### src/rtl/fc_argmax_if.sv
// Stream bundle between the BNN core, the argmax block and the host wrapper.
// The slave modport is the argmax side. The master modport is the core/host side.
interface fc_argmax_if #(
  parameter int DATA_W = 32,
  parameter int IDX_W  = 4
);
  logic              start_cnn;
  logic              cnn_done;
  logic              result_tvalid;
  logic [DATA_W-1:0] result_tdata;
  logic              class_tvalid;
  logic              class_tready;
  logic [IDX_W-1:0]  class_tdata;
  logic [DATA_W-1:0] class_score;
  logic              frame_err;
  logic [IDX_W-1:0]  beat_cnt;

  modport slave (
    input  start_cnn, cnn_done, result_tvalid, result_tdata, class_tready,
    output class_tvalid, class_tdata, class_score, frame_err, beat_cnt
  );

  modport master (
    output start_cnn, cnn_done, result_tvalid, result_tdata, class_tready,
    input  class_tvalid, class_tdata, class_score, frame_err, beat_cnt
  );
endinterface

### src/rtl/fc_argmax.sv
// Running signed argmax over the per-frame FC score stream.
// The winning class index and score are presented on a ready/valid output, and malformed frames are flagged.
module fc_argmax #(
  parameter int NUM_CLASS = 10,
  parameter int DATA_W    = 32,
  parameter int IDX_W     = 4
) (
  input  logic        clk,
  input  logic        rstn,
  fc_argmax_if.slave  bus
);

  typedef enum logic [1:0] {
    IDLE    = 2'd0,
    COLLECT = 2'd1,
    OUT     = 2'd2
  } state_t;

  localparam logic [DATA_W-1:0] MOST_NEG = {1'b1, {(DATA_W-1){1'b0}}};
  localparam logic [IDX_W-1:0]  LAST_IDX = IDX_W'(NUM_CLASS - 1);
  localparam logic [IDX_W-1:0]  SAT_CNT  = IDX_W'(NUM_CLASS);

  state_t            state_q, state_d;
  logic [IDX_W-1:0]  beat_cnt_q, beat_cnt_d;
  logic [DATA_W-1:0] max_q, max_d;
  logic [IDX_W-1:0]  idx_q, idx_d;
  logic              class_tvalid_q, class_tvalid_d;
  logic [IDX_W-1:0]  class_tdata_q, class_tdata_d;
  logic [DATA_W-1:0] class_score_q, class_score_d;
  logic              frame_err_q, frame_err_d;

  logic              fresh_s, accept_s, load_s, last_s, handshake_s;
  logic [IDX_W-1:0]  cnt_base_s, new_idx_s;
  logic [DATA_W-1:0] max_base_s, new_max_s;

  // A beat starting a frame (explicit or implicit) compares against a cleared max/count
  always_comb begin
    fresh_s     = bus.start_cnn || (state_q == IDLE);
    cnt_base_s  = fresh_s ? {IDX_W{1'b0}} : beat_cnt_q;
    max_base_s  = fresh_s ? MOST_NEG : max_q;
    accept_s    = bus.result_tvalid && (bus.start_cnn || (state_q != OUT));
    load_s      = (cnt_base_s == {IDX_W{1'b0}}) ||
                  ($signed(bus.result_tdata) > $signed(max_base_s));
    last_s      = accept_s && (cnt_base_s == LAST_IDX);
    new_idx_s   = load_s ? cnt_base_s : idx_q;
    new_max_s   = load_s ? bus.result_tdata : max_base_s;
    handshake_s = class_tvalid_q && bus.class_tready;
  end

  // State register plus all datapath/output registers
  always_ff @(posedge clk) begin
    if (!rstn) begin
      state_q        <= IDLE;
      beat_cnt_q     <= {IDX_W{1'b0}};
      max_q          <= MOST_NEG;
      idx_q          <= {IDX_W{1'b0}};
      class_tvalid_q <= 1'b0;
      class_tdata_q  <= {IDX_W{1'b0}};
      class_score_q  <= {DATA_W{1'b0}};
      frame_err_q    <= 1'b0;
    end else begin
      state_q        <= state_d;
      beat_cnt_q     <= beat_cnt_d;
      max_q          <= max_d;
      idx_q          <= idx_d;
      class_tvalid_q <= class_tvalid_d;
      class_tdata_q  <= class_tdata_d;
      class_score_q  <= class_score_d;
      frame_err_q    <= frame_err_d;
    end
  end

  // Next-state logic; start_cnn overrides whatever the FSM was doing
  always_comb begin
    state_d = state_q;
    if (bus.start_cnn) begin
      state_d = last_s ? OUT : COLLECT;
    end else begin
      case (state_q)
        IDLE:    state_d = accept_s ? (last_s ? OUT : COLLECT) : IDLE;
        COLLECT: state_d = last_s ? OUT : (bus.cnn_done ? IDLE : COLLECT);
        OUT:     state_d = handshake_s ? IDLE : OUT;
        default: state_d = IDLE;
      endcase
    end
  end

  // Datapath and output next values
  always_comb begin
    beat_cnt_d     = beat_cnt_q;
    max_d          = max_q;
    idx_d          = idx_q;
    class_tvalid_d = class_tvalid_q;
    class_tdata_d  = class_tdata_q;
    class_score_d  = class_score_q;
    frame_err_d    = frame_err_q;

    if (bus.start_cnn) begin
      beat_cnt_d     = {IDX_W{1'b0}};
      max_d          = MOST_NEG;
      class_tvalid_d = 1'b0;
      frame_err_d    = 1'b0;
    end else begin
      case (state_q)
        IDLE:    frame_err_d = frame_err_q;
        COLLECT: frame_err_d = frame_err_q || (bus.cnn_done && !last_s);
        OUT: begin
          frame_err_d    = frame_err_q || bus.result_tvalid;
          class_tvalid_d = handshake_s ? 1'b0 : class_tvalid_q;
        end
        default: frame_err_d = frame_err_q;
      endcase
    end

    if (accept_s) begin
      beat_cnt_d = (cnt_base_s == SAT_CNT) ? SAT_CNT : cnt_base_s + {{(IDX_W-1){1'b0}}, 1'b1};
      max_d      = new_max_s;
      idx_d      = new_idx_s;
    end else begin
      idx_d      = idx_q;
    end

    // Result includes the final beat's own update
    if (last_s) begin
      class_tvalid_d = 1'b1;
      class_tdata_d  = new_idx_s;
      class_score_d  = new_max_s;
    end else begin
      class_tdata_d  = class_tdata_q;
    end
  end

  assign bus.class_tvalid = class_tvalid_q;
  assign bus.class_tdata  = class_tdata_q;
  assign bus.class_score  = class_score_q;
  assign bus.frame_err    = frame_err_q;
  assign bus.beat_cnt     = beat_cnt_q;

endmodule

### src/flat_wrapper.sv
// flat-port wrapper written by rule: the top's interface ports become plain ports
module fc_argmax_flat 
#(
  parameter int NUM_CLASS = 10,
  parameter int DATA_W    = 32,
  parameter int IDX_W     = 4
)
  (clk, rstn, bus_start_cnn, bus_cnn_done, bus_result_tvalid, bus_result_tdata, bus_class_tready, bus_class_tvalid, bus_class_tdata, bus_class_score, bus_frame_err, bus_beat_cnt);
  fc_argmax_if #(.DATA_W(DATA_W), .IDX_W(IDX_W)) bus_i ();
  input  logic clk;
  input  logic rstn;
  input wire logic [$bits(bus_i.start_cnn)-1:0] bus_start_cnn;
  input wire logic [$bits(bus_i.cnn_done)-1:0] bus_cnn_done;
  input wire logic [$bits(bus_i.result_tvalid)-1:0] bus_result_tvalid;
  input wire logic [$bits(bus_i.result_tdata)-1:0] bus_result_tdata;
  input wire logic [$bits(bus_i.class_tready)-1:0] bus_class_tready;
  output wire logic [$bits(bus_i.class_tvalid)-1:0] bus_class_tvalid;
  output wire logic [$bits(bus_i.class_tdata)-1:0] bus_class_tdata;
  output wire logic [$bits(bus_i.class_score)-1:0] bus_class_score;
  output wire logic [$bits(bus_i.frame_err)-1:0] bus_frame_err;
  output wire logic [$bits(bus_i.beat_cnt)-1:0] bus_beat_cnt;
  assign bus_i.start_cnn = bus_start_cnn;
  assign bus_i.cnn_done = bus_cnn_done;
  assign bus_i.result_tvalid = bus_result_tvalid;
  assign bus_i.result_tdata = bus_result_tdata;
  assign bus_i.class_tready = bus_class_tready;
  assign bus_class_tvalid = bus_i.class_tvalid;
  assign bus_class_tdata = bus_i.class_tdata;
  assign bus_class_score = bus_i.class_score;
  assign bus_frame_err = bus_i.frame_err;
  assign bus_beat_cnt = bus_i.beat_cnt;
  fc_argmax #(.NUM_CLASS(NUM_CLASS), .DATA_W(DATA_W), .IDX_W(IDX_W)) u_core (.clk(clk), .rstn(rstn), .bus(bus_i));
endmodule
### config.mk
export PLATFORM = asap7
export DESIGN_NAME = fc_argmax_flat
export DESIGN_NICKNAME = d
export VERILOG_FILES = /design/src/rtl/fc_argmax_if.sv /design/src/rtl/fc_argmax.sv /design/src/flat_wrapper.sv
export SDC_FILE = /design/constraint.sdc
export NUM_CORES = 1
export LEC_CHECK = 0
export BUFFER_PORTS_ARGS = -buffer_cell BUFx2_ASAP7_75t_R
export CORE_ASPECT_RATIO = 1.25
export CORE_UTILIZATION = 53
export CORNER = TC
export CTS_CLUSTER_SIZE = 8
export DETAILED_ROUTE_END_ITERATION = 7
export PLACE_DENSITY = 0.78
export SETUP_SLACK_MARGIN = 15.0
export SLEW_MARGIN = 20
export SYNTH_ARGS = -nofsm -noshare
export SYNTH_HDL_FRONTEND = slang
export SYNTH_SLANG_ARGS = --single-unit
export TNS_END_PERCENT = 50
### constraint.sdc
# times in ps, capacitances in fF
create_clock -name clk -period 440 [get_ports clk]
set_clock_uncertainty 5 [all_clocks]
set_input_delay 88 -clock clk [delete_from_list [all_inputs] [get_ports clk]]
set_output_delay 88 -clock clk [all_outputs]
set_load 10 [all_outputs]
### asap7_excerpts/config.mk
# Some lines of asap7/config.mk
# A value set with ?= is a default, which the design's own settings replace.
export DONT_USE_CELLS          = *x1p*_ASAP7* *xp*_ASAP7*
export DONT_USE_CELLS          += SDF* ICG*
export IO_PLACER_H             ?= M4
export IO_PLACER_V             ?= M5
export PLACE_DENSITY ?= 0.60
export MIN_ROUTING_LAYER       ?= M2
export MIN_CLK_ROUTING_LAYER   ?= M4
export MAX_ROUTING_LAYER       ?= M7
### asap7_excerpts/tech.lef
# Some lines of asap7/lef/asap7_tech_1x_201209.lef
LAYER M2
  TYPE ROUTING ;
  DIRECTION HORIZONTAL ;
  WIDTH 0.018 ;
  PITCH 0.045 0.036 ;
END M2
LAYER M3
  TYPE ROUTING ;
  DIRECTION VERTICAL ;
  PITCH 0.036 ;
  WIDTH 0.018 ;
END M3
LAYER M4
  TYPE ROUTING ;
  DIRECTION HORIZONTAL ;
  PITCH 0.048 ;
  WIDTH 0.024 ;
END M4
LAYER M5
  TYPE ROUTING ;
  DIRECTION VERTICAL ;
  PITCH 0.048 ;
  WIDTH 0.024 ;
END M5
LAYER M6
  TYPE ROUTING ;
  DIRECTION HORIZONTAL ;
  PITCH 0.064 ;
  WIDTH 0.032 ;
END M6
LAYER M7
  TYPE ROUTING ;
  DIRECTION VERTICAL ;
  PITCH 0.064 ;
  WIDTH 0.032 ;
  TYPE ROUTING ;
  DIRECTION VERTICAL ;
END M7
# Some lines of asap7/lef/asap7sc7p5t_28_R_1x_220121a.lef
SITE asap7sc7p5t
  CLASS CORE ;
  SIZE 0.054 BY 0.270 ;
END asap7sc7p5t
### asap7_excerpts/setRC.tcl
# Some lines of asap7/setRC.tcl
# kohm/um and fF/um, for estimates until the routed wires are extracted.
set_layer_rc -layer M2 -resistance 4.62311E-02 -capacitance 1.84542E-01
set_layer_rc -layer M3 -resistance 3.63251E-02 -capacitance 1.53955E-01
set_layer_rc -layer M4 -resistance 2.03083E-02 -capacitance 1.89434E-01
set_layer_rc -layer M5 -resistance 1.93005E-02 -capacitance 1.71593E-01
set_layer_rc -layer M6 -resistance 1.18619E-02 -capacitance 1.76146E-01
set_layer_rc -layer M7 -resistance 1.25311E-02 -capacitance 1.47030E-01
set_wire_rc -signal -resistance 3.23151E-02 -capacitance 1.73323E-01
set_wire_rc -clock -resistance 5.13971E-02 -capacitance 1.44549E-01
### asap7_excerpts/cells.lib
/* Excerpt of the cell library that the flow read, with its values unchanged. It holds, for a
   selection of cell families, the type with the most instances after synthesis of run 1. Some cells
   of the worst setup path after synthesis of run 1 are included. Some of that path's arcs have
   their delay table, with only the index points near the path's slews and loads. Of an arc's
   conditions, only those that set its delay on the path are kept. Further tables are examples, with
   their first few index points only. All files have the units and conditions of the first.
   Everything else is left out. */
/* asap7/lib/NLDM/asap7sc7p5t_AO_RVT_TT_nldm_211120.lib.gz */
library (asap7sc7p5t_AO_RVT_TT_nldm_211120) {
  delay_model : table_lookup;
  capacitive_load_unit (1,ff);
  leakage_power_unit : "1pW";
  time_unit : "1ps";
  voltage_unit : "1V";
  nom_temperature : 25;
  nom_voltage : 0.7;
  operating_conditions (PVT_0P7V_25C) {
    process : 1;
    temperature : 25;
    voltage : 0.7;
  }
  lu_table_template (delay_template_7x7_x1) {
    variable_1 : input_net_transition;
    variable_2 : total_output_net_capacitance;
  }
  cell (AOI221x1_ASAP7_75t_R) {
    area : 0.20412;
    pin (Y) {
      direction : output;
      function : "(!A1 * !B1 * !C) + (!A1 * !B2 * !C) + (!A2 * !B1 * !C) + (!A2 * !B2 * !C)";
      timing () {
        related_pin : "B2";
        timing_sense : negative_unate;
        timing_type : combinational;
        when : "(A1 * !A2 * B1 * !C)";
        cell_fall (delay_template_7x7_x1) {
          index_1 ("5, 10, 20");
          index_2 ("0.72, 1.44");
          values ( \
            "13.0416, 17.2863", \
            "14.1674, 18.4624", \
            "16.4151, 20.7544" \
          );
        }
      }
    }
    pin (A1) {
      direction : input;
      capacitance : 0.882277;
    }
    pin (A2) {
      direction : input;
      capacitance : 0.835462;
    }
    pin (B1) {
      direction : input;
      capacitance : 0.88196;
    }
    pin (B2) {
      direction : input;
      capacitance : 0.841105;
    }
    pin (C) {
      direction : input;
      capacitance : 0.869254;
    }
  }
}
/* asap7/lib/NLDM/asap7sc7p5t_INVBUF_RVT_TT_nldm_220122.lib.gz */
library (asap7sc7p5t_INVBUF_RVT_TT_nldm_211120) {
  lu_table_template (delay_template_7x7_x1) {
    variable_1 : input_net_transition;
    variable_2 : total_output_net_capacitance;
  }
  cell (BUFx2_ASAP7_75t_R) {
    area : 0.0729;
    pin (Y) {
      direction : output;
      function : "A";
      timing () {
        related_pin : "A";
        timing_sense : positive_unate;
        timing_type : combinational;
        cell_fall (delay_template_7x7_x1) {
          index_1 ("5, 10");
          index_2 ("2.88, 5.76, 11.52");
          values ( \
            "21.5177, 26.7805, 36.4587", \
            "23.2247, 28.4881, 38.1668" \
          );
        }
      }
    }
    pin (A) {
      direction : input;
      capacitance : 0.534279;
    }
  }
  cell (INVx1_ASAP7_75t_R) {
    area : 0.04374;
    leakage_power () {
      value : 51.1588;
    }
    pin (Y) {
      direction : output;
      function : "!A";
    }
    pin (A) {
      direction : input;
      capacitance : 0.619928;
    }
  }
}
/* asap7/lib/NLDM/asap7sc7p5t_OA_RVT_TT_nldm_211120.lib.gz */
library (asap7sc7p5t_OA_RVT_TT_nldm_211120) {
  lu_table_template (delay_template_7x7_x1) {
    variable_1 : input_net_transition;
    variable_2 : total_output_net_capacitance;
  }
  cell (OA21x2_ASAP7_75t_R) {
    area : 0.10206;
    leakage_power () {
      value : 177.822;
    }
    pin (Y) {
      direction : output;
      function : "(A1 * B) + (A2 * B)";
    }
    pin (A1) {
      direction : input;
      capacitance : 0.554684;
    }
    pin (A2) {
      direction : input;
      capacitance : 0.584891;
    }
    pin (B) {
      direction : input;
      capacitance : 0.572654;
    }
  }
  cell (OA22x2_ASAP7_75t_R) {
    area : 0.1458;
    pin (Y) {
      direction : output;
      function : "(A1 * B1) + (A1 * B2) + (A2 * B1) + (A2 * B2)";
      timing () {
        related_pin : "A2";
        timing_sense : positive_unate;
        timing_type : combinational;
        when : "(!A1 * B1 * !B2)";
        cell_rise (delay_template_7x7_x1) {
          index_1 ("40, 80");
          index_2 ("1.44, 2.88");
          values ( \
            "31.7902, 35.4955", \
            "39.3776, 43.1541" \
          );
        }
      }
    }
    pin (A1) {
      direction : input;
      capacitance : 0.547235;
    }
    pin (A2) {
      direction : input;
      capacitance : 0.585863;
    }
    pin (B1) {
      direction : input;
      capacitance : 0.500152;
    }
    pin (B2) {
      direction : input;
      capacitance : 0.554659;
    }
  }
}
/* asap7/lib/NLDM/asap7sc7p5t_SEQ_RVT_TT_nldm_220123.lib */
library (asap7sc7p5t_SEQ_RVT_TT_nldm_220123) {
  power_lut_template (passive_power_template_7x1) {
    variable_1 : input_transition_time;
  }
  cell (DFFHQNx1_ASAP7_75t_R) {
    area : 0.2916;
    leakage_power () {
      value : 229.737;
    }
    pin (QN) {
      direction : output;
      function : "IQN";
    }
    pin (CLK) {
      direction : input;
      capacitance : 0.474736;
      internal_power () {
        when : "(!D * !QN)";
        fall_power (passive_power_template_7x1) {
          index_1 ("5, 10");
          values ( \
            "0.573837, 0.570405" \
          );
        }
      }
    }
    pin (D) {
      direction : input;
      capacitance : 0.558822;
    }
    ff (IQN,IQNN) {
      clocked_on : "CLK";
      next_state : "!D";
    }
  }
}
/* asap7/lib/NLDM/asap7sc7p5t_SIMPLE_RVT_TT_nldm_211120.lib.gz */
library (asap7sc7p5t_SIMPLE_RVT_TT_nldm_211120) {
  lu_table_template (delay_template_7x7_x1) {
    variable_1 : input_net_transition;
    variable_2 : total_output_net_capacitance;
  }
  cell (AND3x4_ASAP7_75t_R) {
    area : 0.20412;
    pin (Y) {
      direction : output;
      function : "(A * B * C)";
      timing () {
        related_pin : "C";
        timing_sense : positive_unate;
        timing_type : combinational;
        cell_rise (delay_template_7x7_x1) {
          index_1 ("10, 20");
          index_2 ("2.88, 5.76, 11.52");
          values ( \
            "29.1977, 33.4311, 40.4512", \
            "31.2124, 35.4305, 42.4532" \
          );
        }
      }
    }
    pin (A) {
      direction : input;
      capacitance : 0.994911;
    }
    pin (B) {
      direction : input;
      capacitance : 0.952843;
    }
    pin (C) {
      direction : input;
      capacitance : 0.984791;
    }
  }
  cell (AND4x1_ASAP7_75t_R) {
    area : 0.10206;
    pin (Y) {
      direction : output;
      function : "(A * B * C * D)";
      timing () {
        related_pin : "B";
        timing_sense : positive_unate;
        timing_type : combinational;
        cell_rise (delay_template_7x7_x1) {
          index_1 ("10, 20");
          index_2 ("0.72, 1.44");
          values ( \
            "29.0644, 33.2194", \
            "31.2459, 35.3909" \
          );
        }
      }
    }
    pin (A) {
      direction : input;
      capacitance : 0.59462;
    }
    pin (B) {
      direction : input;
      capacitance : 0.552521;
    }
    pin (C) {
      direction : input;
      capacitance : 0.549304;
    }
    pin (D) {
      direction : input;
      capacitance : 0.567779;
    }
  }
  cell (MAJx2_ASAP7_75t_R) {
    area : 0.13122;
    pin (Y) {
      direction : output;
      function : "(A * B) + (A * C) + (B * C)";
      timing () {
        related_pin : "C";
        timing_sense : positive_unate;
        timing_type : combinational;
        when : "(!A * B)";
        cell_fall (delay_template_7x7_x1) {
          index_1 ("20, 40");
          index_2 ("1.44, 2.88, 5.76");
          values ( \
            "31.6061, 35.1627, 41.0159", \
            "36.8218, 40.3671, 46.2383" \
          );
        }
      }
    }
    pin (A) {
      direction : input;
      capacitance : 0.597618;
    }
    pin (B) {
      direction : input;
      capacitance : 1.12771;
    }
    pin (C) {
      direction : input;
      capacitance : 0.95901;
    }
  }
  cell (OR3x1_ASAP7_75t_R) {
    area : 0.08748;
    leakage_power () {
      value : 98.7865;
    }
    pin (Y) {
      direction : output;
      function : "(A) + (B) + (C)";
    }
    pin (A) {
      direction : input;
      capacitance : 0.591509;
    }
    pin (B) {
      direction : input;
      capacitance : 0.553062;
    }
    pin (C) {
      direction : input;
      capacitance : 0.553348;
    }
  }
  cell (OR4x1_ASAP7_75t_R) {
    area : 0.10206;
    pin (Y) {
      direction : output;
      function : "(A) + (B) + (C) + (D)";
      timing () {
        related_pin : "D";
        timing_sense : positive_unate;
        timing_type : combinational;
        cell_fall (delay_template_7x7_x1) {
          index_1 ("5, 10");
          index_2 ("0.72, 1.44");
          values ( \
            "36.674, 40.7448", \
            "37.6846, 41.7428" \
          );
        }
      }
    }
    pin (A) {
      direction : input;
      capacitance : 0.596175;
    }
    pin (B) {
      direction : input;
      capacitance : 0.551855;
    }
    pin (C) {
      direction : input;
      capacitance : 0.547777;
    }
    pin (D) {
      direction : input;
      capacitance : 0.567232;
    }
  }
}
* After elaboration in Yosys (flattened, before gate mapping) *
Cells that the tools add are included.

word-level totals
  logic and storage cells = 55
  register bits = 80

operators by class
  equal/unequal tests = 5
  magnitude comparators = 1
  muxes and demuxes = 21
  bitwise logic cells = 1
  reduce and logical (&&, ||, !) cells = 18
  add/subtract/negate cells = 1

operator list
  operator               count
  $mux W32               4
  $gt A32 B32 Y1         1
  $mux W4                5
  $mux W2                5
  $eq A4 B4 Y1 const B   2
  $pmux W2 S3            1
  $reduce_bool A3 Y1     2
  $logic_or A1 B1 Y1     5
  $mux W1                5
  $add A4 B1 Y4 const B  1
  $logic_and A1 B1 Y1    4
  $logic_not A4 Y1       1
  $reduce_bool A2 Y1     2
  $eq A2 B1 Y1 const B   1
  $eq A2 B2 Y1 const B   1
  $logic_not A2 Y1       1
  $ne A2 B2 Y1 const B   1
  $pmux W1 S2            1
  $reduce_and A2 Y1      1
  $reduce_or A2 Y1       1
  $logic_not A1 Y1       1
  $not A1 Y1             1

* Longest topological paths before layout *
Gate-level depths: netlist of run 1.

  depth after elaboration = 9
  depth in mapped cells = 15
  gate-level depth less buffers = 10

* Worst setup path before layout of run 1 *
Ideal clock, no wire load.

  kind = input -> register
  start point = input port bus_start_cnn
  end point = register u_core.idx_q[0]
  required time = 413.7 ps
  path buffers = 3
  cell stages on the path = 13
  data arrival time = 453.6 ps
  setup time = 21.3 ps
  setup slack = -40.0 ps
  cell sequence = BUFx2 AOI211x1 OA22x2 AND4x1 AND3x4 AND5x2 AOI221x1 MAJx2 OA21x2 BUFx6f BUFx12f OR4x1 AOI21x1

on the way
  longest elaborated chain between the ends = 5
  elaborated cells between the ends (all ways) = 9
  those cells by class = 1 x order compare; 3 x mux; 5 x reduce/logical

ends and longest elaborated chain
  what                                                       RTL line                          source
  start: declaration                                         flat_wrapper.sv:12                input wire logic [$bits(bus_i.start_cnn)-1:0] bus_start_cnn;
  $logic_or A1 B1 Y1                                         fc_argmax.sv:38                   fresh_s = bus.start_cnn || (state_q == IDLE);
  $mux W32 / $mux W4 (equally long branches)                 fc_argmax.sv:40, fc_argmax.sv:39
  $gt A32 B32 Y1 / $logic_not A4 Y1 (equally long branches)  fc_argmax.sv:43, fc_argmax.sv:42
  $logic_or A1 B1 Y1                                         fc_argmax.sv:42                   load_s = (cnt_base_s == {IDX_W{1'b0}}) ||
  $mux W4                                                    fc_argmax.sv:45                   new_idx_s = load_s ? cnt_base_s : idx_q;
  end signal: assignment                                     fc_argmax.sv:56                   idx_q <= {IDX_W{1'b0}};
  end signal: assignment                                     fc_argmax.sv:65                   idx_q <= idx_d;
  end: declaration                                           fc_argmax.sv:26                   logic [IDX_W-1:0] idx_q, idx_d;

Parallel ways exist; a longest one is shown, timed or not.
A chain may end at the register's enable or synchronous reset.

* Worst setup path after layout of run 1 *
  start point = register u_core.state_q[1]
  end point = register u_core.class_score_q[22], in the netlist u_core.bus.class_score[22]

on the way
  longest elaborated chain between the ends = 6
  elaborated cells between the ends (all ways) = 13
  those cells by class = 1 x order compare; 2 x eq/ne; 3 x mux; 7 x reduce/logical

ends and longest elaborated chain
  what                                                       RTL line                          source
  start: declaration                                         fc_argmax.sv:23                   state_t state_q, state_d;
  start signal: assignment                                   fc_argmax.sv:62                   state_q <= state_d;
  $logic_not A2 Y1                                           fc_argmax.sv:38
  $logic_or A1 B1 Y1                                         fc_argmax.sv:38
  $mux W32 / $mux W4 (equally long branches)                 fc_argmax.sv:40, fc_argmax.sv:39
  $gt A32 B32 Y1 / $logic_not A4 Y1 (equally long branches)  fc_argmax.sv:43, fc_argmax.sv:42
  $logic_or A1 B1 Y1                                         fc_argmax.sv:42
  $mux W32                                                   fc_argmax.sv:46                   new_max_s = load_s ? bus.result_tdata : max_base_s;
  end signal: assignment                                     fc_argmax.sv:59                   class_score_q <= {DATA_W{1'b0}};
  end signal: assignment                                     fc_argmax.sv:68                   class_score_q <= class_score_d;
  end: declaration                                           fc_argmax.sv:29                   logic [DATA_W-1:0] class_score_q, class_score_d;

Parallel ways exist; a longest one is shown, timed or not.

* The excerpt's cells in the synthesized netlist of run 1 *
instances and area
  cell type         count  area (um^2)
  OR3x1             92     8.048
  INVx1             83     3.630
  DFFHQNx1          80     23.328
  OA21x2            58     5.919
  AND4x1            53     5.409
  BUFx2             45     3.280
  OA22x2            4      0.583
  OR4x1             4      0.408
  MAJx2             3      0.394
  AND3x4            1      0.204
  AOI221x1          1      0.204
  other types (30)  260    29.831
  all cells         684    81.240

* Slew, load and delay along the worst setup path after synthesis of run 1 *
Ideal clock, no wire load.

launch
  kind = input -> register
  arrival at the input port = 88.0 ps

arc by arc
  cell type  timing arc  edge in and out  slew at the input (ps)  output load (fF)  cell delay (ps)
  BUFx2      A to Y      fall to fall     0.0                     8.83              30.2
  AOI211x1   B to Y      fall to rise     33.7                    2.67              31.6
  OA22x2     A2 to Y     rise to rise     45.5                    1.66              33.4
  AND4x1     B to Y      rise to rise     13.8                    0.98              31.4
  AND3x4     C to Y      rise to rise     16.9                    1.86              29.1
  AND5x2     A to Y      rise to rise     12.7                    1.38              32.6
  AOI221x1   B2 to Y     rise to fall     16.6                    0.96              17.1
  MAJx2      C to Y      fall to fall     26.2                    2.65              36.2
  OA21x2     A1 to Y     fall to fall     16.4                    2.90              30.2
  BUFx6f     A to Y      fall to fall     16.3                    7.41              23.2
  BUFx12f    A to Y      fall to fall     13.2                    5.56              19.2
  OR4x1      D to Y      fall to fall     8.5                     1.11              39.6
  AOI21x1    A1 to Y     fall to rise     17.2                    0.56              11.8

at the end point
  data arrival time = 453.6 ps
  required time = 413.7 ps
  setup slack = -40.0 ps

==> metrics list, run 1 <==
- Status: finished, violations left
* Violations in the final reports: setup timing
- The clock reaches the later pin of the worst-skew pair after 67 ps.
* Count of TritonRoute iterations in the first routing pass: 4
- DRT antenna net count: 0
* Sequential-to-total area share from yosys stat: 28.7%
- In the routed design, unresolved DRC markers number 0.
- Hold depth: 3
- Maximum ir drop on the vdd rail: 3.57 mV
- Warnings from Yosys: 1
* Total of endpoints with negative setup slack in the final report: 70
- The detailed router placed 6949 vias in this run.
* Total Routing Usage GR: between 10 and 15%
* Maximum frequency from static timing analysis: 2140 MHz
* Combinational fraction of design power: 16.0%
- Total Wirelength: 1.91 mm
- After legalization and detailed placement, the total HPWL measured between 1 and 1.5 mm.
- The critical path is of the reg -> reg type.
* Power spent charging and discharging nets: 0.128 mW
- Of the total power, the share spent switching nets is 25.4%.
- Crit end category: flop
- Starting density of the core: 54.6%
- The die is 13.1 um wide.
- Longest Clk Path Bufs: 2
* Global-route wire length before repair: 3.03 mm
* Net total in the final layout: 845
* Number of max-slew violations in the final report: 0
- Dividing total power by cell area gives a power density of 5210 nW/um^2.
- The floorplan step defined a die boundary enclosing between 200 and 250 um^2.
- The cell count after synthesis came out at 684.
- The core region is roughly 150 um^2.
- I/O Pins: 80
- Unique masters post-synth: 41
- Worst setup slack for register-to-register paths: -27 ps
* Largest driver fanout on the critical path: 16
- Measured against its own limit, the worst slew margin works out to about three fifths.
- Final std cells w/o fill: 912
* Terminus of the critical flop-to-flop path: u_core.bus.class_score[22]$_SDFFE_PN0P_
- Flop pwr share: 44.5%
- Async set-reset flop share out of synthesis: 0%
- CTS tree: done
- Grt total ovfl: 0
- The critical path ends at u_core.bus.class_score[22]$_SDFFE_PN0P_.
* Largest net degree at the start of global routing: 49
- Arrival time of data at the critical path endpoint: 525 ps
- Slew at the pin closest to its max-slew limit: 126 ps
- Flops & latches, synth: 80
- The worst setup path is launched from a flop.
- Required arrival time at the worst endpoint: 498 ps
- Launching instance or port of the critical path: u_core.state_q[1]$_SDFF_PN0_
* N_diodes: 0
* Number of buffers added by the clock tree synthesis step: 9
- After the first detailed-routing iteration, the DRC count stood at around 240.
- The worst register-to-register path has a depth of 13.
- Worst Hold Class: in -> reg
* Critical hold path startpoint: bus_result_tdata[23]
* Detailed-route wire length per cell: ~2.1 um
- Fraction of final layout cells sized beyond drive strength 1: 41.1%
* Final hold violation count: 0
- Clock Sink Count: 80
- Avg Cell Area, Syn: 0.119 um^2
* Layout-stage area growth over the synthesis result: 19.1%
* Global placement routability congestion: 0.577
* Number of buffers added on ports: slightly below 80
* Max-cap violations: 0
* Worst hold slack across all endpoints: 57.9 ps
- Cell with the most instances after synthesis: OR3x1
- Number of H-tree branching levels: 3
- Buffers inserted to repair hold after CTS numbered 0.
- Cell internal power was estimated by the tool at 0.376 mW.
* Vias per cell: 7.62
- Cell at the root of the clock tree: BUFx4
- Number of cells after detailed placement: about 890
- Dominant synthesized flop cell: DFFHQNx1
- Crit Reg-Reg Startpoint: u_core.state_q[1]$_SDFF_PN0_
* Clock network fraction of total power: 39.5%
- Setup repair after global routing could not meet its margin everywhere.
- After floorplanning, the core was divided into 50 placement rows.
- For this design the static power due to leakage is 98.4 nW.
- The worst path in the final design needs a cycle of 467 ps, including I/O delays and setup.
- Largest cells by area after synthesis: DFFHQNx1, OR3x1, OA21x2
- Period Utilization, post-route: 106%
- In this run the vertical extent of the chip is 15.8 um.
* Post-route setup slack: -26.8 ps
* Number of nets in the synthesized netlist: 722
* Clock slew seen by the registers of the worst setup and hold paths: about 27 ps
- Cell type with the largest total area after synthesis: DFFHQNx1
* Netlist area before placement: between 80 and 90 um^2
* Most numerous cell types in the synthesized netlist: OR3x1, INVx1, DFFHQNx1
* Vias in the first global route: 6430
- Top cell type's share of synthesized area: 28.7%
-- kinds of logic (layout without fill, tap and decap cells) --
logic type | count (synthesis) | in the layout | synth area share (%)
and+or+nand+nor | 275 | 275 | 31.1
adders and majority gates | 3 | 3 | 0.485
xor gates and xnor gates | 14 | 14 | 2.78
AOI/OAI and AO/OA | 166 | 166 | 25.4
DFF | 80 | 80 | 28.7
buffers and inverters | 146 | 274 | 11.5
-- sequential cells by signal, indices dropped and copies added (netlist names) --
signal,count
u_core.bus.class_score,32
u_core.max_q,32
u_core.bus.beat_cnt,4
u_core.bus.class_tdata,4
u_core.idx_q,4
u_core.state_q,2
u_core.bus.class_tvalid,1
u_core.bus.frame_err,1
-- worst min path at each step --
stage	to	slack, ps
global route	u_core.bus.class_score[23]$_SDFFE_PN0P_	54
global placement	u_core.idx_q[0]$_SDFFE_PN0P_	61
detailed placement	u_core.idx_q[0]$_SDFFE_PN0P_	63
floorplan	u_core.idx_q[0]$_SDFFE_PN0P_	59
finish	u_core.bus.class_score[23]$_SDFFE_PN0P_	58
CTS	u_core.bus.class_score[23]$_SDFFE_PN0P_	55
-- routing by layer --
layer | GRT usage, % | wire [um]
M4 | 2.18 | 217
M5 | 3.78 | 74
M2 | 25.3 | 658
M6 | 0 | 0
M3 | 23.8 | 960
M7 | 0 | 0
-- area by class of cell --
cell class                      count  area (um^2)
Clock buffer                       15         2.58
Clock inverter                      1       0.0729
Fill cell                         808         52.0
Inverter                           83         3.63
Multi-Input combinational cell    458         48.6
Sequential cell                    80         23.3
Tap cell                          100         2.92
Timing Repair Buffer              175         15.6
-- cells in the final DEF, fill, tap and decap left out, types with 11 or more instances in the layout --
cell type	n
BUFx6f	19
OR2x2	11
BUFx3	74
AO21x1	15
OA21x2	58
DFFHQNx1	80
NOR2x1	39
AOI211x1	17
NAND2x1	11
OAI21x1	11
BUFx2	81
OA211x2	28
AND4x1	53
INVx1	83
XNOR2x2	11
AND2x2	14
AND3x1	46
OR3x1	92
-- critical path: stages (launching register included) --
cell	delay (ps)
DFFHQNx1	59
BUFx6f	28
BUFx3	27
AOI211x1	26
XNOR2x1	27
AND4x1	38
OA21x2	27
AND5x2	40
AOI221x1	18
MAJx2	35
OA21x2	34
BUFx6f	27
OR3x1	32
OA211x2	37
-- per-stage QoR --
step / setup TNS [ps] / worst slack [ps] / area (um^2) / power [mW] / utilization, %
CTS: -1013 / -21.5 / 96.4 / 0.504 / 64.8
detailed placement: -3548 / -58.4 / 92.6 / 0.312 / 62.2
global route: -1951 / -35.7 / 96.7 / 0.514 / 65.0
floorplan: -341 / -18.7 / 82.1 / 0.289 / -
finish: -1156 / -26.8 / 96.7 / 0.504 / 65.0
global placement: -3167 / -53.1 / 92.6 / 0.311 / 62.2
-- power by group through the flow --
stage | Sequential (mW) | Combinational, mW | Clock [mW]
2_1_floorplan | 0.232 | 0.0563 | 0
3_3_place_gp | 0.233 | 0.0778 | 0
3_5_place_dp | 0.233 | 0.0790 | 0
4_1_cts | 0.224 | 0.0800 | 0.199
5_1_grt | 0.224 | 0.0837 | 0.206
6_report | 0.224 | 0.0807 | 0.199
-- timing repair --
item,4_1_cts,5_1_grt
setup endpoints to repair,70,70
gates resized for setup,10,2
setup buffers,6,2
pin swaps,3,20
endpoints found under the hold margin,0,0
gates cloned,3,0
(Power assumes the default switching activity.)
==> run 2, diff against run 1 <==
==> constraint.sdc (replaced) <==
# times in ps, capacitances in fF
create_clock -name clk -period 440 [get_ports clk]
set_clock_uncertainty 5 [all_clocks]
set_input_delay 66 -clock clk [delete_from_list [all_inputs] [get_ports clk]]
set_output_delay 66 -clock clk [all_outputs]
set_load 10 [all_outputs]
==> metrics list, run 2 (synthesized netlist as in run 1, its figures left out) <==
- Time the final worst path needs with I/O delays and setup: 461 ps
* Violations in the final reports: setup timing
* Final-layout setup total negative slack: -815 ps
- Starting density of the core: 54.6%
- Required arrival time at the worst endpoint: 494 ps
* Horizontal die dimension: 13.1 um
- The library cell used most frequently in the layout, excluding fill and tap cells, is OR3x1.
- In this run the most critical hold path is launched from bus_result_tdata[23].
- Final hold violation count: 0
* Total of endpoints with negative setup slack in the final report: 67
- Power per unit of standard cell area: 4740 nW/um^2
* Period Utilization, post-route: 105%
- Largest net degree at the start of global routing: about 100
* Number of design rule violations left after detail routing: 0
- Die ar.: 207 um^2
* Maximum frequency from static timing analysis: around 2200 MHz
- Among cell families on the critical path, the largest total delay comes from compound AO/OA/AOI/OAI gates.
- The H-tree generated during clock tree synthesis spans 3 levels.
- Placement row count: 50
- 0 antenna diodes ended up in the layout.
- Across all layers, the routed design uses 6688 vias.
- In this run the tool buffered the top-level ports with 79 buffer cells.
- Terminus of the critical flop-to-flop path: u_core.bus.class_tdata[0]$_SDFFE_PN0P_
- Before antenna repair, the detailed router went through 4 iterations.
* Layout-stage area growth over the synthesis result: 14.9%
- Number of max-slew violations in the final report: 0
- Counting instances, the worst hold path has a depth of 3.
- The run finished, with violations left.
* Slew at the pin closest to its max-slew limit: ~210 ps
- Max-cap violations: 0
- Startpoint type of the worst setup path: flop
* Post-route setup slack: -21.2 ps
- The core region is ~150 um^2.
- Global placement routability congestion: 0.582
- Master of the slowest instance on the critical path: DFFHQNx1
- Final std cells w/o fill: a little under 900
- After detailed routing, the M4 layer carries about 160 um of wire.
- Number of cells on the worst reg-to-reg path: 12
* Post-CTS Hold Buffers: 0
- In this design, the critical path's most frequently occurring cell is BUFx6f.
* Leakage component of the power: 91.3 nW
* Net total in the final layout: 821
- The clock net in this run drives a total of 80 sinks.
- VDD sags by at most 3.10 mV.
* Detailed placer's ending HPWL: 1.30 mm
* Critical Setup Path Class: reg -> reg
- DRT antenna net count: 0
- Arrival time of data at the critical path endpoint: 515 ps
- Detailed-route wire length per cell: 2.05 um
* Worst relative slew slack: 34.2%
- The worst register-to-register path begins at u_core.state_q[0]$_SDFF_PN0_.
- Cell at the root of the clock tree: BUFx4
- The clock reaches the later pin of the worst-skew pair after 65 ps.
- Fraction of final layout cells sized beyond drive strength 1: around two fifths
* Number of buffers added by the clock tree synthesis step: 9
- In this run the count of I/O pins placed on the die edge is 80.
* Setup repair after global routing missed its margin: yes
* Hold-critical path endpoint: u_core.bus.class_score[23]$_SDFFE_PN0P_
- Of all nets on the critical path, the largest fanout is 23.
- Dividing the detail-routed via count by the number of cells gives 7.53.
- The worst setup path is captured at a flop.
- Clock-pin slew was measured on the worst setup and hold paths at 25 ps.
- M2 wire length: 639 um
- After detailed placement, the design holds a cell count of 869.
- Summed over all nets, wire length on M3 after detailed routing comes to 953 um.
- The total overflow left after global routing is 0.
* Total Routing Usage GR: 10.7%
* CTS tree: done
* Critical path cell sequence: BUFx6f > AOI211x1 > XNOR2x2 > AND2x2 > AND4x1 > AO222x2 > AOI221x1 > MAJx2 > OA21x2 > BUFx6f > AO221x1 > OA211x2
- Global-route wire length before repair: around 2.9 mm
- Most frequent cells in the layout: OR3x1, INVx1, BUFx2, DFFHQNx1, OA21x2
- Longest Clk Path Bufs: 2
- Vias in the first global route: approximately 6300
- In this run the vertical extent of the chip is 15.8 um.
* Total buffers and inverters traversed by the critical path: 2
* Initial DRC Count: 126
- Delay contributed by the slowest stage of the critical path: 69 ps
* Total Wirelength: roughly 1.8 mm
- Setup slack on the worst reg-to-reg path comes out at -21 ps.
- Worst Hold Class: in -> reg
run 2: where the power goes:
| group | total (mW) | switching (mW) | internal [mW] |
|---|---|---|---|
| clock | 0.140 | 0.0744 | 0.0659 |
| combinational | 0.0777 | 0.0419 | 0.0357 |
| sequential | 0.224 | 0.00565 | 0.219 |
run 2: worst max path at each step:
| stage | from | endpoint | cells past startpoint |
|---|---|---|---|
| final | u_core.state_q[0]$_SDFF_PN0_ | u_core.bus.class_tdata[0]$_SDFFE_PN0P_ | 12 |
| after global routing | u_core.state_q[0]$_SDFF_PN0_ | u_core.bus.class_tdata[3]$_SDFFE_PN0P_ | 12 |
| after CTS | u_core.state_q[1]$_SDFF_PN0_ | u_core.max_q[1]$_SDFFE_PN0P_ | 12 |
| after detailed placement | bus_start_cnn | u_core.max_q[1]$_SDFFE_PN0P_ | 12 |
| after global placement | bus_start_cnn | u_core.idx_q[1]$_SDFFE_PN0P_ | 13 |
| after floorplan | u_core.state_q[1]$_SDFF_PN0_ | u_core.idx_q[0]$_SDFFE_PN0P_ | 14 |
run 2: final cells by class:
type | count | area, um^2
well taps | 100 | 2.92
repair buffers | 151 | 13.0
multi-input cells | 458 | 48.7
inverters | 83 | 3.63
fillers | 798 | 55.4
clock inverters | 1 | 0.0729
clock buffers | 15 | 1.66
flip-flops and latches | 80 | 23.3
run 2: metrics by stage:
step	hold WS, ps	util, %	cell area, um^2	power [mW]	worst slack [ps]
floorplan	59.3	-	81.9	0.288	-15.3
global placement	61.3	61.3	91.2	0.309	-27.9
detailed placement	62.4	61.3	91.2	0.310	-32.9
global route	32.3	62.8	93.3	0.454	-29.2
finish	37.2	62.8	93.3	0.442	-21.2
CTS	34.9	62.7	93.3	0.443	-16.3
run 2: metal layers:
metal | up-vias | part of all wire [%] | global-route usage [%]
M4 | 61 | 8.6 | 2.71
M5 | 0 | 3.6 | 3.18
M7 | - | 0 | 0
M6 | 0 | 0 | 0
M1 | 2630 | - | -
M3 | 374 | 52 | 23.1
M2 | 3623 | 35 | 22.8
run 2: tightest hold or removal path: stages:
cell and delay (ps):
BUFx2 17, OR3x1 25, AND3x1 15
run 2: timing repair:
item,in CTS,in global routing
gates resized for setup,2,1
setup buffers,3,0
setup endpoints to repair,70,70
pin swaps,44,11
==> run 3, diff against run 2 <==
--- a/config.mk
+++ b/config.mk
@@ -17,4 +17,4 @@
 export SYNTH_ARGS = -nofsm -noshare
 export SYNTH_HDL_FRONTEND = slang
 export SYNTH_SLANG_ARGS = --single-unit
-export TNS_END_PERCENT = 50
+export TNS_END_PERCENT = 1
==> metrics list, run 3 (synthesized netlist as in run 1, its figures left out) <==
- Counting instances, the worst hold path has a depth of 3.
- For this configuration, the core starts out at a cell density of between 50% and 60%.
* Leakage component of the power: 93.9 nW
* Detailed placer's ending HPWL: 1.31 mm
- Broken down by cell family, the worst path's largest delay share belongs to compound AO/OA/AOI/OAI gates.
* Delay contributed by the slowest stage of the critical path: 57 ps
- Total Routing Usage GR: around 11%
- The area growth from synthesis to layout is 15.8%.
- Setup repair after global routing could not meet its margin everywhere.
- Worst relative slew slack: 25.7%
- At the end of routability-driven placement, the weighted congestion stood at 0.558.
- The cell that appears most often on the critical path is AOI211x1.
* Arrival time of data at the critical path endpoint: 520 ps
- In the routed design, unresolved DRC markers number 0.
* Critical Setup Path Class: reg -> reg
* Crit end category: flop
- Number of cells on the worst reg-to-reg path: 13
- TritonCTS built the clock tree.
- In this run the worst path has a maximum fanout of 15.
- Total of endpoints with negative setup slack in the final report: about 70
- The number of global-route vias before repair came to 6219.
- Worst setup slack for register-to-register paths: -24 ps
- The run finished, with violations left.
* Maximum frequency from static timing analysis: about 2200 MHz
- Clock Sink Count: 80
- Die ar.: 207 um^2
- Clock slew seen by the registers of the worst setup and hold paths: 26 ps
* Instance area at placement: 90.8 um^2
- Global-route wire length before repair: 2.96 mm
- STA puts the critical path data required time at 497 ps.
- For the pin with the worst max-slew slack, the measured transition is 238 ps.
- I/O Pins: 80
- Traced cell by cell, the critical path runs through BUFx3 > BUFx12f > AOI211x1 > AO22x1 > AOI211x1 > AND3x4 > AND5x2 > AOI221x1 > MAJx2 > OA21x2 > BUFx6f > AO221x1 > OA211x2.
- Net total in the final layout: between 800 and 900
* Cell at the root of the clock tree: BUFx4
* Period Utilization, post-route: 105%
- Number of H-tree branching levels: 3
- Hold-critical path endpoint: u_core.max_q[29]$_SDFFE_PN0P_
- The pre-antenna-repair detailed-routing pass consisted of 4 iterations.
- Final hold violation count: 0
- Global routing finished with a remaining overflow of 0.
- The worst-case IR drop observed on VDD is 2.68 mV.
- The final reports fail on setup timing.
- Clock insertion delay at the later pin of the skew report: 66 ps
* Placement row count: 50
- Master of the slowest instance on the critical path: DFFHQNx1
- Number of buffers added on ports: 79
- The floorplan step defined a core boundary enclosing 149 um^2.
* Worst hold slack across all endpoints: around 35 ps
- After detailed routing, the average wire length per cell comes to around 2.1 um.
- Number of buffers added by the clock tree synthesis step: 9
- Total non-filler cell area in the finished layout: 94.1 um^2
- Total Wirelength: about 1.9 mm
- Max-cap violations in this run came to 0.
- In the post-route analysis, the smallest setup slack over all paths is -23.9 ps.
- Longest Clk Path Bufs: 2
* Via count: between 6000 and 7000
- The startpoint identified for the worst hold timing path is bus_result_tdata[29].
- In this run, the number of DRC markers left after iteration 0 of detailed routing was 153.
- The worst register-to-register path begins at u_core.state_q[1]$_SDFF_PN0_.
* Time the final worst path needs with I/O delays and setup: about 460 ps
- Startpoint type of the worst setup path: flop
* Final-layout setup total negative slack: -950 ps
- Layout filler cell count: 797
- Most frequent standard cell in the layout excluding fill and tap cells: OR3x1
* Most frequent cells in the layout: OR3x1, INVx1, DFFHQNx1, BUFx2, OA21x2
* Worst Hold Class: in -> reg
* Vias per cell: 7.53
* DRT antenna net count: 0
* Number of max-slew violations in the final report: 0
- In this run the power density over the cells is slightly above 5000 nW/um^2.
- N_diodes: 0
* Fraction of final layout cells sized beyond drive strength 1: 39.3%
- In this run the vertical extent of the chip is 15.8 um.
- Terminus of the critical flop-to-flop path: u_core.bus.class_tdata[3]$_SDFFE_PN0P_
- Horizontal die dimension: 13.1 um
- Total buffers and inverters traversed by the critical path: 3
- Largest net degree at the start of global routing: just over 100
## run 3: worst min-delay path, cell delays in order
cell	delay (ps)
BUFx2	18
AND3x1	15
OA21x2	23
## run 3: cell type report
class / instances / area, um^2 / area share [%]
inverters: 83 / 3.63 / 3.86
flip-flops and latches: 80 / 23.3 / 24.8
clock inverters: 1 / 0.102 / 0.108
repair buffers: 150 / 13.2 / 14.1
well taps: 100 / 2.92 / 3.10
multi-input cells: 459 / 48.7 / 51.8
clock buffers: 15 / 2.20 / 2.34
## run 3: how the worst max path moves through the flow
stage | from | end | slack [ps] | cells past startpoint
2_1_floorplan | u_core.state_q[1]$_SDFF_PN0_ | u_core.idx_q[0]$_SDFFE_PN0P_ | -16 | 14
3_3_place_gp | bus_start_cnn | u_core.max_q[1]$_SDFFE_PN0P_ | -37 | 13
4_1_cts | u_core.state_q[1]$_SDFF_PN0_ | u_core.bus.class_score[9]$_SDFFE_PN0P_ | -20 | 13
6_report | u_core.state_q[1]$_SDFF_PN0_ | u_core.bus.class_tdata[3]$_SDFFE_PN0P_ | -24 | 13
3_5_place_dp | bus_start_cnn | u_core.max_q[24]$_SDFFE_PN0P_ | -44 | 13
5_1_grt | u_core.state_q[1]$_SDFF_PN0_ | u_core.bus.class_tdata[3]$_SDFFE_PN0P_ | -34 | 14
## run 3: per-layer routing
metal	vias up	global-route usage (%)	wire (um)
M1	2630	-	-
M2	3576	23.9	639
M3	426	23.3	960
M4	56	2.42	186
M5	0	3.60	67
M6	0	0	0
M7	-	0	0
## run 3: what timing repair did
item	in CTS	in global routing
cloned	4	0
setup buffers	1	1
resized for setup	13	1
setup endpoints to repair	70	70
hold endpoints to repair	0	0
pin swaps	61	26
hold buffers	0	0
## run 3: through the flow
stage | instances | total power, mW | setup slack (ps) | util (%)
6_report | 888 | 0.476 | -23.9 | 63.3
5_1_grt | 888 | 0.486 | -34.1 | 63.3
4_1_cts | 887 | 0.476 | -20.0 | 63.2
3_5_place_dp | 866 | 0.308 | -43.8 | 61.1
3_3_place_gp | 866 | 0.307 | -36.7 | 61.1
2_1_floorplan | 684 | 0.288 | -15.7 | -
## run 3: power by group
| part | total (mW) | internal, mW | switching (mW) |
|---|---|---|---|
| Combinational | 0.0762 | 0.0343 | 0.0418 |
| Sequential | 0.224 | 0.219 | 0.00539 |
| Clock | 0.175 | 0.0974 | 0.0779 |
